===== config.mk =====
export PLATFORM = ihp-sg13g2
export DESIGN_NAME = cam_capture
export DESIGN_NICKNAME = d
export VERILOG_FILES = /design/src/rtl/cam_capture_pkg.sv /design/src/rtl/cam_capture_px_fmt_conv.sv /design/src/rtl/cam_capture.sv
export SDC_FILE = /design/constraint.sdc
export NUM_CORES = 1
export LEC_CHECK = 0
export BUFFER_PORTS_ARGS = -buffer_cell sg13g2_buf_2
export CORE_ASPECT_RATIO = 0.5
export CORE_MARGIN = 18
export CORE_UTILIZATION = 62
export DETAILED_ROUTE_END_ITERATION = 6
export HOLD_SLACK_MARGIN = 0.1
export PLACE_DENSITY = 0.92
export SKIP_LAST_GASP = 1
export SLEW_MARGIN = 20
export SYNTH_ARGS = -nofsm -noshare
export SYNTH_HDL_FRONTEND = slang
export SYNTH_SLANG_ARGS = --single-unit

===== constraint.sdc =====
create_clock -name CAM_pclk -period 2.4 [get_ports CAM_pclk]
set_input_delay 0.12 -clock CAM_pclk [delete_from_list [all_inputs] [get_ports CAM_pclk]]
set_output_delay 0.12 -clock CAM_pclk [all_outputs]
set_load 0.05 [all_outputs]

===== src/rtl/cam_capture_pkg.sv =====
// Shared definitions for the camera capture block: FSM encoding, legal
// output pixel widths and the frame-buffer depth calculation.
package cam_capture_pkg;

    typedef enum logic [1:0] {
        IDLE  = 2'd0,
        BYTE0 = 2'd1,
        BYTE1 = 2'd2,
        HOLD  = 2'd3
    } cap_state_t;

    localparam int unsigned DW_RGB332 = 8;
    localparam int unsigned DW_RGB444 = 12;
    localparam int unsigned DW_RGB565 = 16;

    function automatic bit dw_is_legal(input int unsigned dw);
        return (dw == DW_RGB332) || (dw == DW_RGB444) || (dw == DW_RGB565);
    endfunction

    function automatic bit decim_is_legal(input int unsigned d);
        return (d == 1) || (d == 2) || (d == 4);
    endfunction

    function automatic int unsigned frame_depth(input int unsigned w,
                                                input int unsigned h,
                                                input int unsigned d);
        return (w / d) * (h / d);
    endfunction

endpackage


===== src/rtl/cam_capture_px_fmt_conv.sv =====
// Combinational RGB565 to RGB565/RGB444/RGB332 converter; keeps the MSBs
// of each colour channel.
module px_fmt_conv
    import cam_capture_pkg::*;
#(
    parameter int unsigned DW = 12
) (
    input  logic [15:0]   px_rgb565,
    output logic [DW-1:0] px_out
);

    generate
        if (DW == DW_RGB565) begin : g_565
            assign px_out = px_rgb565;
        end else if (DW == DW_RGB444) begin : g_444
            logic unused_bits;
            assign unused_bits = ^{px_rgb565[11], px_rgb565[6:5], px_rgb565[0]};
            assign px_out = {px_rgb565[15:12], px_rgb565[10:7], px_rgb565[4:1]};
        end else begin : g_332
            logic unused_bits;
            assign unused_bits = ^{px_rgb565[12:11], px_rgb565[7:5], px_rgb565[2:0]};
            assign px_out = {px_rgb565[15:13], px_rgb565[10:8], px_rgb565[4:3]};
        end
    endgenerate

endmodule


===== src/rtl/cam_capture.sv =====
// Camera byte-stream capture: pairs bytes into RGB565 pixels, decimates,
// converts and writes them sequentially into a dual-port frame buffer.
module cam_capture
    import cam_capture_pkg::*;
#(
    parameter int unsigned AW    = 15,
    parameter int unsigned DW    = 12,
    parameter int unsigned IMG_W = 160,
    parameter int unsigned IMG_H = 120,
    parameter int unsigned DECIM = 1
) (
    input  logic          CAM_pclk,
    input  logic          rst,
    input  logic          CAM_vsync,
    input  logic          CAM_href,
    input  logic [7:0]    CAM_px_data,
    input  logic          snap_mode,
    input  logic          arm,
    output logic [AW-1:0] DP_RAM_addr_in,
    output logic [DW-1:0] DP_RAM_data_in,
    output logic          DP_RAM_regW,
    output logic          frame_done,
    output logic          frame_err
);

    localparam int unsigned DEPTH = frame_depth(IMG_W, IMG_H, DECIM);
    localparam int unsigned CW    = 16;
    localparam int unsigned ACW   = AW + 1;
    localparam logic [ACW-1:0] DEPTH_A = ACW'(DEPTH);
    localparam logic [CW-1:0]  W_C     = CW'(IMG_W);
    localparam logic [CW-1:0]  DMASK   = CW'(DECIM - 1);

    generate
        if (!dw_is_legal(DW)) begin : g_bad_dw
            $error("cam_capture: DW must be 8, 12 or 16");
        end
        if (!decim_is_legal(DECIM)) begin : g_bad_decim
            $error("cam_capture: DECIM must be 1, 2 or 4");
        end
        if (64'(DEPTH) > (64'd1 << AW)) begin : g_bad_depth
            $error("cam_capture: frame does not fit in 2**AW locations");
        end
    endgenerate

    cap_state_t     state, state_n;
    logic           vs_q, hr_q, arm_q;
    logic [7:0]     byte0_q;
    logic [CW-1:0]  x, y;
    logic [ACW-1:0] addr;
    logic [DW-1:0]  px_conv;

    logic vs_fall, vs_rise, hr_fall, start, close;
    logic px_done, half_drop, line_end, keep, wr, err_set;

    px_fmt_conv #(.DW(DW)) u_conv (
        .px_rgb565 ({byte0_q, CAM_px_data}),
        .px_out    (px_conv)
    );

    always_ff @(posedge CAM_pclk or negedge rst) begin
        if (!rst) state <= IDLE;
        else      state <= state_n;
    end

    always_comb begin
        state_n = state;
        unique case (state)
            IDLE:  if (start) state_n = BYTE0;
            BYTE0: if (vs_rise)       state_n = snap_mode ? HOLD : IDLE;
                   else if (CAM_href) state_n = BYTE1;
            BYTE1: if (vs_rise) state_n = snap_mode ? HOLD : IDLE;
                   else         state_n = BYTE0;
            HOLD:  if (arm || arm_q) state_n = IDLE;
            default: state_n = IDLE;
        endcase
    end

    // Frame close takes priority over any pixel or line event in the same cycle.
    always_comb begin
        vs_fall   = vs_q & ~CAM_vsync;
        vs_rise   = ~vs_q & CAM_vsync;
        hr_fall   = hr_q & ~CAM_href;
        start     = (state == IDLE) && vs_fall && (!snap_mode || arm_q);
        close     = ((state == BYTE0) || (state == BYTE1)) && vs_rise;
        px_done   = (state == BYTE1) && CAM_href && !vs_rise;
        half_drop = (state == BYTE1) && !CAM_href && !vs_rise;
        line_end  = ((state == BYTE0) || (state == BYTE1)) && hr_fall && !vs_rise;
        keep      = ((x & DMASK) == '0) && ((y & DMASK) == '0);
        wr        = px_done && keep && (addr < DEPTH_A);
        err_set   = half_drop
                  || (px_done && keep && (addr >= DEPTH_A))
                  || (line_end && (x != W_C))
                  || (close && (addr != DEPTH_A));
    end

    always_ff @(posedge CAM_pclk or negedge rst) begin
        if (!rst) begin
            vs_q           <= 1'b0;
            hr_q           <= 1'b0;
            arm_q          <= 1'b0;
            byte0_q        <= '0;
            x              <= '0;
            y              <= '0;
            addr           <= '0;
            frame_err      <= 1'b0;
            frame_done     <= 1'b0;
            DP_RAM_regW    <= 1'b0;
            DP_RAM_addr_in <= '0;
            DP_RAM_data_in <= '0;
        end else begin
            vs_q  <= CAM_vsync;
            hr_q  <= CAM_href;
            arm_q <= start ? arm : (arm_q | arm);
            if ((state == BYTE0) && CAM_href && !vs_rise) byte0_q <= CAM_px_data;
            if (start) begin
                x    <= '0;
                y    <= '0;
                addr <= '0;
            end else begin
                if (line_end) begin
                    x <= '0;
                    y <= y + CW'(1);
                end else if (px_done) begin
                    x <= x + CW'(1);
                end
                if (wr) addr <= addr + ACW'(1);
            end
            if (start)        frame_err <= 1'b0;
            else if (err_set) frame_err <= 1'b1;
            frame_done  <= close;
            DP_RAM_regW <= wr;
            if (wr) begin
                DP_RAM_addr_in <= addr[AW-1:0];
                DP_RAM_data_in <= px_conv;
            end
        end
    end

endmodule


==> results of run 1 <==
[kinds of logic (layout without fill, tap and decap cells)]
kind of cell / count (synthesis) / in the layout / synth area share (%)
flops: 74 / 74 / 59.0
compound gates: 24 / 24 / 3.90
simple gates: 117 / 117 / 17.8
xor+xnor: 26 / 26 / 6.14
buf+inv: 31 / 120 / 3.40
mux: 33 / 33 / 9.74
[cells in the mapped netlist, types with 6 or more instances]
library cell,instances
dfrbpq_1,74
nor4_1,7
xnor2_1,12
inv_1,19
nand4_1,15
mux2_1,33
xor2_1,14
nand2_1,9
nand3_1,17
and2_1,9
buf_2,6
o21ai_1,11
a21oi_1,7
nor2_1,36
[power by group]
| part | total [W] | switching, W | internal [W] |
|---|---|---|---|
| sequential | 0.00211 | 0.000121 | 0.00199 |
| combinational | 0.000717 | 0.000467 | 0.000249 |
| clock | 0.00145 | 0.000443 | 0.00100 |
[final cells by class]
class | instances | area [um^2] | area share, %
Inverter | 19 | 103 | 1.37
Timing Repair Buffer | 78 | 753 | 9.94
Clock buffer | 17 | 749 | 9.89
Sequential cell | 74 | 3630 | 47.9
Multi-Input combinational cell | 200 | 2310 | 30.5
Clock inverter | 6 | 32.7 | 0.431
[sequential cells by signal (all words and copies together) (netlist names), 2 cells and up]
name / cells
DP_RAM_addr_in: 15
DP_RAM_data_in: 12
addr: 16
byte0_q: 7
state: 2
x: 16
[routing by layer]
metal,global-route usage (%),part of all wire (%),up-vias
Metal1,-,-,1292
Metal2,28.9,51,1419
Metal4,1.64,11,8
Metal3,13.6,38,233
Metal5,0,0.14,-
[stage by stage]
step	utilization (%)	cells	hold WS (ns)	cell area (um^2)
2_1_floorplan	-	305	0.152	6150
5_1_grt	79.4	394	0.194	7580
3_5_place_dp	69.2	359	0.261	6600
6_report	79.4	394	0.189	7580
4_1_cts	79.4	394	0.131	7580
3_3_place_gp	69.2	359	0.248	6600
[worst max path at each step]
stage	end	slack [ns]	from
after floorplan	addr[13]$_DFFE_PN0P_	1.25	addr[8]$_DFFE_PN0P_
after global placement	DP_RAM_data_in[8]$_DFFE_PN0P_	0.82	addr[8]$_DFFE_PN0P_
after detailed placement	DP_RAM_data_in[7]$_DFFE_PN0P_	0.68	addr[9]$_DFFE_PN0P_
after CTS	DP_RAM_data_in[7]$_DFFE_PN0P_	0.56	addr[8]$_DFFE_PN0P_
after global routing	addr[14]$_DFFE_PN0P_	0.41	addr[8]$_DFFE_PN0P_
final	DP_RAM_data_in[8]$_DFFE_PN0P_	0.50	addr[8]$_DFFE_PN0P_
[worst reg2reg max path, stage delays in order, from the launching register on]
cell and delay (ns):
dfrbpq_1 0.23, a21o_1 0.14, a221oi_1 0.49, nand2_2 0.28, buf_1 0.23, buf_1 0.21, mux2_1 0.19
==> impl_metrics.ini, run 1 <==
[outcome]
status = finished, violations left
violations = fanout limit

[sta]
max-slew-margin-rel_pct = 73.1
min_period_ns = 1.90
fin_crit_sh_pct = 79.0
grt_setup_unrepaired = no
hold_viol = 0
fin_setup_tns_ns = 0
setup_viol = 0
drv_fanout = 1
max_freq_ghz = 0.527
clock_skew_ns = 0.00433
tightest_slew_ns = 0.675
slew_violations = 0
setup_ws_ns = 0.504

[clock_tree]
cts.sinks = 74
insertion_delay_ns = 0.29
cts_tree = built
cts-resized-gates = 0
hold_buffers = 12
h-tree-depth = 4
clock_path_buffers = 2
cts_root_buf = buf_8
cts.clk_slew.worst_paths_ns = 0.03
post-cts-setup-buffers = 0
numCtsBuffers = 17

[floorplanning]
num_rows = 18
die_w_um = 177
ioPinCount = 44
nWellTaps = 0
die_area_um2 = 18800
die_y_um = 106
placeableCoreArea_um2 = 9540
start_util_pct = 64.4

[finish]
syn2layout_area_growth_pct = 23.3
nets = 404
num_antenna_cells = 0
layout-drive-gt1-share_pct = 16.5
final_cell_mix = dfrbpq_1, buf_2, nor2_1
num-fill-cells = 275
final_common_cell = dfrbpq_1

[worst_setup_path]
worstPathCellList = a21o_1, a221oi_1, nand2_2, buf_1, buf_1, mux2_1
crit_fanout = 8
slowest_stage = a221oi_1
worstPathRequired_ns = 2.57
crit_family = compound AO/OA/AOI/OAI gates
r2r_start = addr[8]$_DFFE_PN0P_
rr_worst_depth = 6
critPathCaptureType = flop
cp.arrival_ns = 2.06
reg2reg_to = DP_RAM_data_in[8]$_DFFE_PN0P_
path_depth = 6
path_buf_inv = 2
slowest_delay_ns = 0.49
ff2ff_setup_slack_ns = 0.50
path_class = reg -> reg
crit_top_cell = buf_1
cp-start-kind = flop

[synth]
synth_nets = 319
ys_seq_area_share_pct = 59.0
synth_area_leader_cell = dfrbpq_1
synth_ff_type = dfrbpq_1
syn_avg_cell_area_um2 = 20.1
synthCells = 305
synthTopCellsByArea = dfrbpq_1, mux2_1, nor2_1
ys_ff_latch = 74
yosysUniqueCellTypes = 28
yosysWarnings = 1
synth_top_cell_area_share_pct = 59.0
netlist_area_um2 = 6150

[global_route]
grt.overflow.total = 0
grt_pass1_vias = 2866
grt_antenna_before_repair = 0
grt_usage_pct = 10.4
grt_pass1_wl_um = 21400
grt_max_degree = 17

[route]
first_iter_violations = 472
antenna_left = 0
wl_per_cell_um = 35.7
metal2_length_um = 7200
routed_wl_um = 14100
avgViaCountPerCell = 7.49
dr.pass1.iters = 5
wl_metal4_um = 1540
dr_wl_metal3_um = 5310
vias = 2952
drc = 0

[worst_hold_path]
min_path_cells = 4
min_path_type = in -> reg
min_to = state[0]$_DFFE_PN0P_
hold_path_startpoint = snap_mode

[placed_design]
dp_worst_setup_slack_ns = 0.683
io_buffers = 43
gp_congestion = 0.449
dp_hpwl_um = 7730

[power]
leakage_nw = 201
finalPower_w = 0.00427
peakVddDrop_mv = 2.39
powerDensity_nw_per_um2 = 564

[job]
drv_cap = 0
No activity file was read; power rests on OpenSTA's default activity.
==> inputs of run 2 (changes only) <==
--- a/config.mk
+++ b/config.mk
@@ -8,10 +8,10 @@
 export BUFFER_PORTS_ARGS = -buffer_cell sg13g2_buf_2
 export CORE_ASPECT_RATIO = 0.5
 export CORE_MARGIN = 18
-export CORE_UTILIZATION = 62
+export CORE_UTILIZATION = 52
 export DETAILED_ROUTE_END_ITERATION = 6
 export HOLD_SLACK_MARGIN = 0.1
-export PLACE_DENSITY = 0.92
+export PLACE_DENSITY = 0.83
 export SKIP_LAST_GASP = 1
 export SLEW_MARGIN = 20
 export SYNTH_ARGS = -nofsm -noshare
==> constraint.sdc (replaced) <==
create_clock -name CAM_pclk -period 1.7 [get_ports CAM_pclk]
set_input_delay 0.085 -clock CAM_pclk [delete_from_list [all_inputs] [get_ports CAM_pclk]]
set_output_delay 0.085 -clock CAM_pclk [all_outputs]
set_load 0.05 [all_outputs]
==> run 2 against run 1 <==
  * The run still ends with fanout limit unresolved
  * Register-to-register slack got worse by 0.29 ns
  * Clock skew increased by 0.0047 ns
  * Hold slack got worse by 0.054 ns
  * Clock power increased by 38%
  * Non-clock buffer count increased by 6
  * Critical path depth increased by 1
  * Cell area increased by 0.60%
  * Core utilization decreased by 14 points
  * Sequential share of layout area decreased by 0.28 points
  * Critical endpoint is now addr[10]$_DFFE_PN0P_
==> impl_metrics.ini, run 2 (synthesis results as in run 1) <==
[outcome]
status = finished, violations left
violations = fanout limit

[placed_design]
placed_area_um2 = 6640
dp_hpwl_um = 7540
dp_worst_setup_slack_ns = 0.297
gp_congestion = 0.482
io_buffers = 43

[sta]
setup_viol = 0
grt_setup_unrepaired = no
clock_skew_ns = 0.00901
max-slew-margin-rel_pct = 72.2
hold_viol = 0
min_period_ns = 1.49
fin_crit_sh_pct = 87.5
slew_violations = 0
setup_ws_ns = 0.212
max_freq_ghz = 0.672
tightest_slew_ns = 0.696
drv_fanout = 1
fin_setup_tns_ns = 0

[route]
routed_wl_um = 10800
wl_per_cell_um = 27.0
avgViaCountPerCell = 6.30
antenna_left = 0
first_iter_violations = 177
vias = 2519
wl_metal4_um = 374
drc = 0
dr.pass1.iters = 4
dr_wl_metal3_um = 4230
metal2_length_um = 6200

[worst_setup_path]
crit_top_cell = buf_1
cp-start-kind = flop
path_class = reg -> reg
path_buf_inv = 2
crit_fanout = 8
worstPathCellList = a21o_1, a221oi_1, buf_1, buf_1, nand4_1, xor2_1, nor2_1
slowest_delay_ns = 0.22
crit_family = buffers and inverters
slowest_stage = a221oi_1
critPathCaptureType = flop
cp.arrival_ns = 1.65
worstPathRequired_ns = 1.86

[clock_tree]
h-tree-depth = 4
cts_root_buf = buf_8
post-cts-setup-buffers = 0
numCtsBuffers = 17
hold_buffers = 12
clock_path_buffers = 2
cts.sinks = 74
cts_tree = built
cts-resized-gates = 0
insertion_delay_ns = 0.29
cts.clk_slew.worst_paths_ns = 0.03

[floorplanning]
die_w_um = 190
num_rows = 20
start_util_pct = 53.1
ioPinCount = 44
nWellTaps = 0
placeableCoreArea_um2 = 11600
die_y_um = 113
die_area_um2 = 21400

[global_route]
grt_pass1_vias = 2613
grt_pass1_wl_um = 17300
grt_antenna_before_repair = 0
grt_usage_pct = 7.09
grt.overflow.total = 0
grt_max_degree = 17

[power]
p_sw_w = 0.00132
leakage_nw = 312
seqPwrFrac_pct = 50.1
clkPwrFrac_pct = 33.9
powerDensity_nw_per_um2 = 775
finalPower_w = 0.00590
intPower_w = 0.00458
sw_frac_of_total_pct = 22.4
combPwrFrac_pct = 16.1
peakVddDrop_mv = 4.23

[finish]
fin_area_um2 = 7620
final_cell_mix = dfrbpq_1, buf_2, nor2_1
num_antenna_cells = 0
reg_top3 = addr (16), x (16), DP_RAM_addr_in (15)
final_common_cell = dfrbpq_1
layout-drive-gt1-share_pct = 16.5
nets = 410
syn2layout_area_growth_pct = 24.0

[job]
drv_cap = 0

[worst_hold_path]
min_path_type = in -> reg
-- run 2: cell count changes in the layout (fill, tap and decap cells not counted), sizes merged --
cell,delta
buf,+6
-- run 2: layout make-up --
class                           instances  area [um^2]
Fill cell                             498         3960
Sequential cell                        74         3630
Multi-Input combinational cell        200         2310
Timing Repair Buffer                   84          798
Clock buffer                           17          749
Inverter                               19          103
Clock inverter                          6         32.7
-- run 2: routing by layer --
metal / vias up / track usage (%) / share of wire, %
Metal1: 1302 / - / -
Metal2: 1156 / 20.0 / 57
Metal3: 61 / 9.69 / 39
Metal4: 0 / 0.175 / 3.5
Metal5: - / 0 / 0
-- run 2: per-stage QoR --
stage                     utilization [%]  hold WS (ns)  std cells
after floorplan                         -         0.117        305
after global routing                 65.8         0.122        400
final                                65.8         0.134        400
after global placement               57.4         0.212        365
after CTS                            65.8         0.120        400
after detailed placement             57.4         0.222        365
-- run 2: final timing paths --
check | slack [ns] | cells after the start | start | endpoint
max | 0.21 | 7 | addr[9]$_DFFE_PN0P_ | addr[10]$_DFFE_PN0P_
min | 0.13 | 4 | snap_mode | state[0]$_DFFE_PN0P_
max reg2reg | 0.21 | 7 | addr[9]$_DFFE_PN0P_ | addr[10]$_DFFE_PN0P_
min reg2reg | 0.30 | 2 | DP_RAM_addr_in[0]$_DFFE_PN0P_ | DP_RAM_addr_in[0]$_DFFE_PN0P_
max in group asynchronous | 0.77 | 4 | rst | x[7]$_DFFE_PN0P_
min in group asynchronous | 0.38 | 2 | rst | DP_RAM_data_in[2]$_DFFE_PN0P_
-- run 2: power by group through the flow --
stage,clock network (W),registers [W],logic [W]
after floorplan,0,0.00323,0.000360
after global placement,0,0.00295,0.000904
after global routing,0.00208,0.00298,0.00102
after CTS,0.00202,0.00296,0.000954
after detailed placement,0,0.00297,0.000924
final,0.00200,0.00296,0.000949
-- run 2: tightest hold or removal path: cells and delay by family --
family	cells	cell delay, ns
AO/OA/AOI/OAI	2	0.11
AND/OR/NAND/NOR	1	0.09
buffers and inverters	1	0.07
==> inputs of run 3 (changes only) <==
--- a/config.mk
+++ b/config.mk
@@ -5,13 +5,15 @@
 export SDC_FILE = /design/constraint.sdc
 export NUM_CORES = 1
 export LEC_CHECK = 0
-export BUFFER_PORTS_ARGS = -buffer_cell sg13g2_buf_2
+export ABC_AREA = 1
+export BUFFER_PORTS_ARGS = -buffer_cell sg13g2_buf_4
 export CORE_ASPECT_RATIO = 0.5
 export CORE_MARGIN = 18
-export CORE_UTILIZATION = 52
+export CORE_UTILIZATION = 53
+export CTS_BUF_LIST = sg13g2_buf_4 sg13g2_buf_8
 export DETAILED_ROUTE_END_ITERATION = 6
 export HOLD_SLACK_MARGIN = 0.1
-export PLACE_DENSITY = 0.83
+export PLACE_DENSITY = 0.84
 export SKIP_LAST_GASP = 1
 export SLEW_MARGIN = 20
 export SYNTH_ARGS = -nofsm -noshare
==> run 3 against run 2 <==
  * The flow still finishes with violations (fanout limit)
  * Routed wire length decreased by 3.7%
  * Combinational power increased by 43%
  * Non-clock buffer count fell by 1
  * Die area down 0.52%
  * Worst setup slack got worse by 0.031 ns
  * Fmax shrank 2.1%
  * Global-route usage decreased by 0.17 points
==> impl_metrics.ini, run 3 <==
[placed_design]
dp_worst_setup_slack_ns = 0.228
io_buffers = 43
gp_congestion = 0.472
dp_hpwl_um = 7900
dpl.cell_count = 420

[route]
avgViaCountPerCell = 5.92
routed_wl_um = 10400
wl_per_cell_um = 22.9
dr.pass1.iters = 4
vias = 2695
antenna_left = 0
drc = 0
first_iter_violations = 161

[outcome]
violations = fanout limit
status = finished, violations left

[synth]
ys_seq_area_share_pct = 58.3
synthCells = 359
syn_avg_cell_area_um2 = 17.3
yosysWarnings = 1
synth_commonest_cells = dfrbpq_1, inv_1, nand2_1
synth-xor-area-share_pct = 0.933
synth_comb_area_leader = simple AND/OR/NAND/NOR gates
synth_nets = 373
yosysMostFrequentCell = dfrbpq_1
yosysUniqueCellTypes = 30
synth_top_cell_area_share_pct = 58.3
synth_simple_gate_area_share_pct = 22.8
muxShareOfSynthArea_pct = 3.21
ys_ff_latch = 74
synth_compound_area_share_pct = 8.28
synth_area_leader_cell = dfrbpq_1
synthTopCellsByArea = dfrbpq_1, o21ai_1, nand2_1
netlist_area_um2 = 6220
synth_ff_type = dfrbpq_1

[clock_tree]
cts.sinks = 74
cts_root_buf = buf_8
h-tree-depth = 4
cts_tree = built
insertion_delay_ns = 0.23
numCtsBuffers = 17
clock_path_buffers = 2
cts.clk_slew.worst_paths_ns = 0.03
post-cts-setup-buffers = 0

[sta]
setup_ws_ns = 0.181
hold_slack_ns = 0.165
fin_crit_sh_pct = 89.4
hold_viol = 0
tightest_slew_ns = 0.234
drv_fanout = 1
max_freq_ghz = 0.658
max-slew-margin-rel_pct = 90.7
grt_setup_unrepaired = no
slew_violations = 0
setup_viol = 0
fin_setup_tns_ns = 0
min_period_ns = 1.52
clock_skew_ns = 0.00585

[global_route]
grt_pass1_vias = 2848
grt_pass1_wl_um = 17200
grt_usage_pct = 6.91
grt.overflow.total = 0
grt_max_degree = 17
grt_antenna_before_repair = 0

[finish]
multiInputGateArea_um2 = 2190
ff_latch_area_um2 = 3630
final_common_cell = dfrbpq_1
reg_top3 = addr (16), x (16), DP_RAM_addr_in (15)
syn2layout_area_growth_pct = 21.8
final_cell_mix = dfrbpq_1, inv_1, buf_4
layout-drive-gt1-share_pct = 20.7
finalNonFillerCells = 455
num-fill-cells = 519
nets = 465
fin_util_pct = 65.6
num_antenna_cells = 0

[floorplanning]
start_util_pct = 53.9
num_rows = 20
ioPinCount = 44
nWellTaps = 0
die_y_um = 113
placeableCoreArea_um2 = 11500
die_area_um2 = 21300
die_w_um = 189

[job]
drv_cap = 0

[worst_setup_path]
crit_fanout = 8
cp.arrival_ns = 1.63
path_class = in -> reg
worstPathRequired_ns = 1.81
critPathCaptureType = flop
cp-start-kind = input pin

[power]
leakage_nw = 307
peakVddDrop_mv = 9.17
powerDensity_nw_per_um2 = 759

[worst_hold_path]
min_path_type = in -> reg
## run 3: changes by cell type in the layout (fill, tap and decap cells not counted), sizes merged, moves of 11 or more
cell | previous run | this run
inv | 25 | 56
mux2 | 33 | 11
nand2 | 10 | 50
nand4 | 15 | 4
nor3 | 5 | 23
o21ai | 11 | 37
xor2 | 14 | 0
## run 3: cell families after synthesis
group                  count (synthesis)
buffers and inverters                 60
multiplexers                          11
AO/OA/AOI/OAI                         55
AND/OR/NAND/NOR                      155
XOR/XNOR                               4
flip-flops                            74
## run 3: report_power, final
part | switching [W] | internal (W)
Combinational | 0.000833 | 0.000528
Sequential | 0.000211 | 0.00298
Clock | 0.000459 | 0.000737
## run 3: worst paths after layout
check | slack (ns) | start | cells past startpoint | to
worst max-delay path | 0.18 | CAM_vsync | 12 | DP_RAM_data_in[5]$_DFFE_PN0P_
worst min-delay path | 0.17 | snap_mode | 5 | state[1]$_DFFE_PN0P_
worst max register to register | 0.20 | addr[8]$_DFFE_PN0P_ | 8 | DP_RAM_data_in[5]$_DFFE_PN0P_
worst min register to register | 0.29 | byte0_q[7]$_DFFE_PN0P_ | 2 | byte0_q[7]$_DFFE_PN0P_
max in group asynchronous | 0.73 | rst | 4 | x[11]$_DFFE_PN0P_
min in group asynchronous | 0.45 | rst | 2 | byte0_q[2]$_DFFE_PN0P_
## run 3: metal layers
metal | global-route usage [%] | wire length, um | up-vias
Metal3 | 10.6 | 4410 | 55
Metal1 | - | - | 1446
Metal5 | 0 | 5 | -
Metal2 | 17.9 | 5600 | 1192
Metal4 | 0.243 | 380 | 2
## run 3: what timing repair did
action,CTS,global route
hold buffers,12,0
endpoints found under the setup margin,0,0
hold endpoints to repair,19,0
resized for setup,0,0
## run 3: final cells by class
| cell class | count | area share [%] |
|---|---|---|
| Multi-Input combinational cell | 225 | 28.9 |
| Inverter | 50 | 3.93 |
| Clock buffer | 17 | 5.29 |
| Timing Repair Buffer | 83 | 13.5 |
| Clock inverter | 6 | 0.431 |
| Sequential cell | 74 | 47.9 |
## run 3: critical path, stage by stage
cell           delay, ns
dlygate4sd3_1       0.37
buf_4               0.09
inv_4               0.03
nor2_2              0.04
nor2b_2             0.07
nand2_2             0.11
inv_4               0.06
nand3_1             0.17
buf_1               0.15
buf_1               0.16
buf_1               0.15
mux2_1              0.15
## run 3: through the flow
stage / power, W / area, um^2
after global placement: 0.00452 / 6940
after floorplan: 0.00406 / 6220
after CTS: 0.00577 / 7570
after global routing: 0.00597 / 7570
final: 0.00575 / 7570
after detailed placement: 0.00456 / 6940
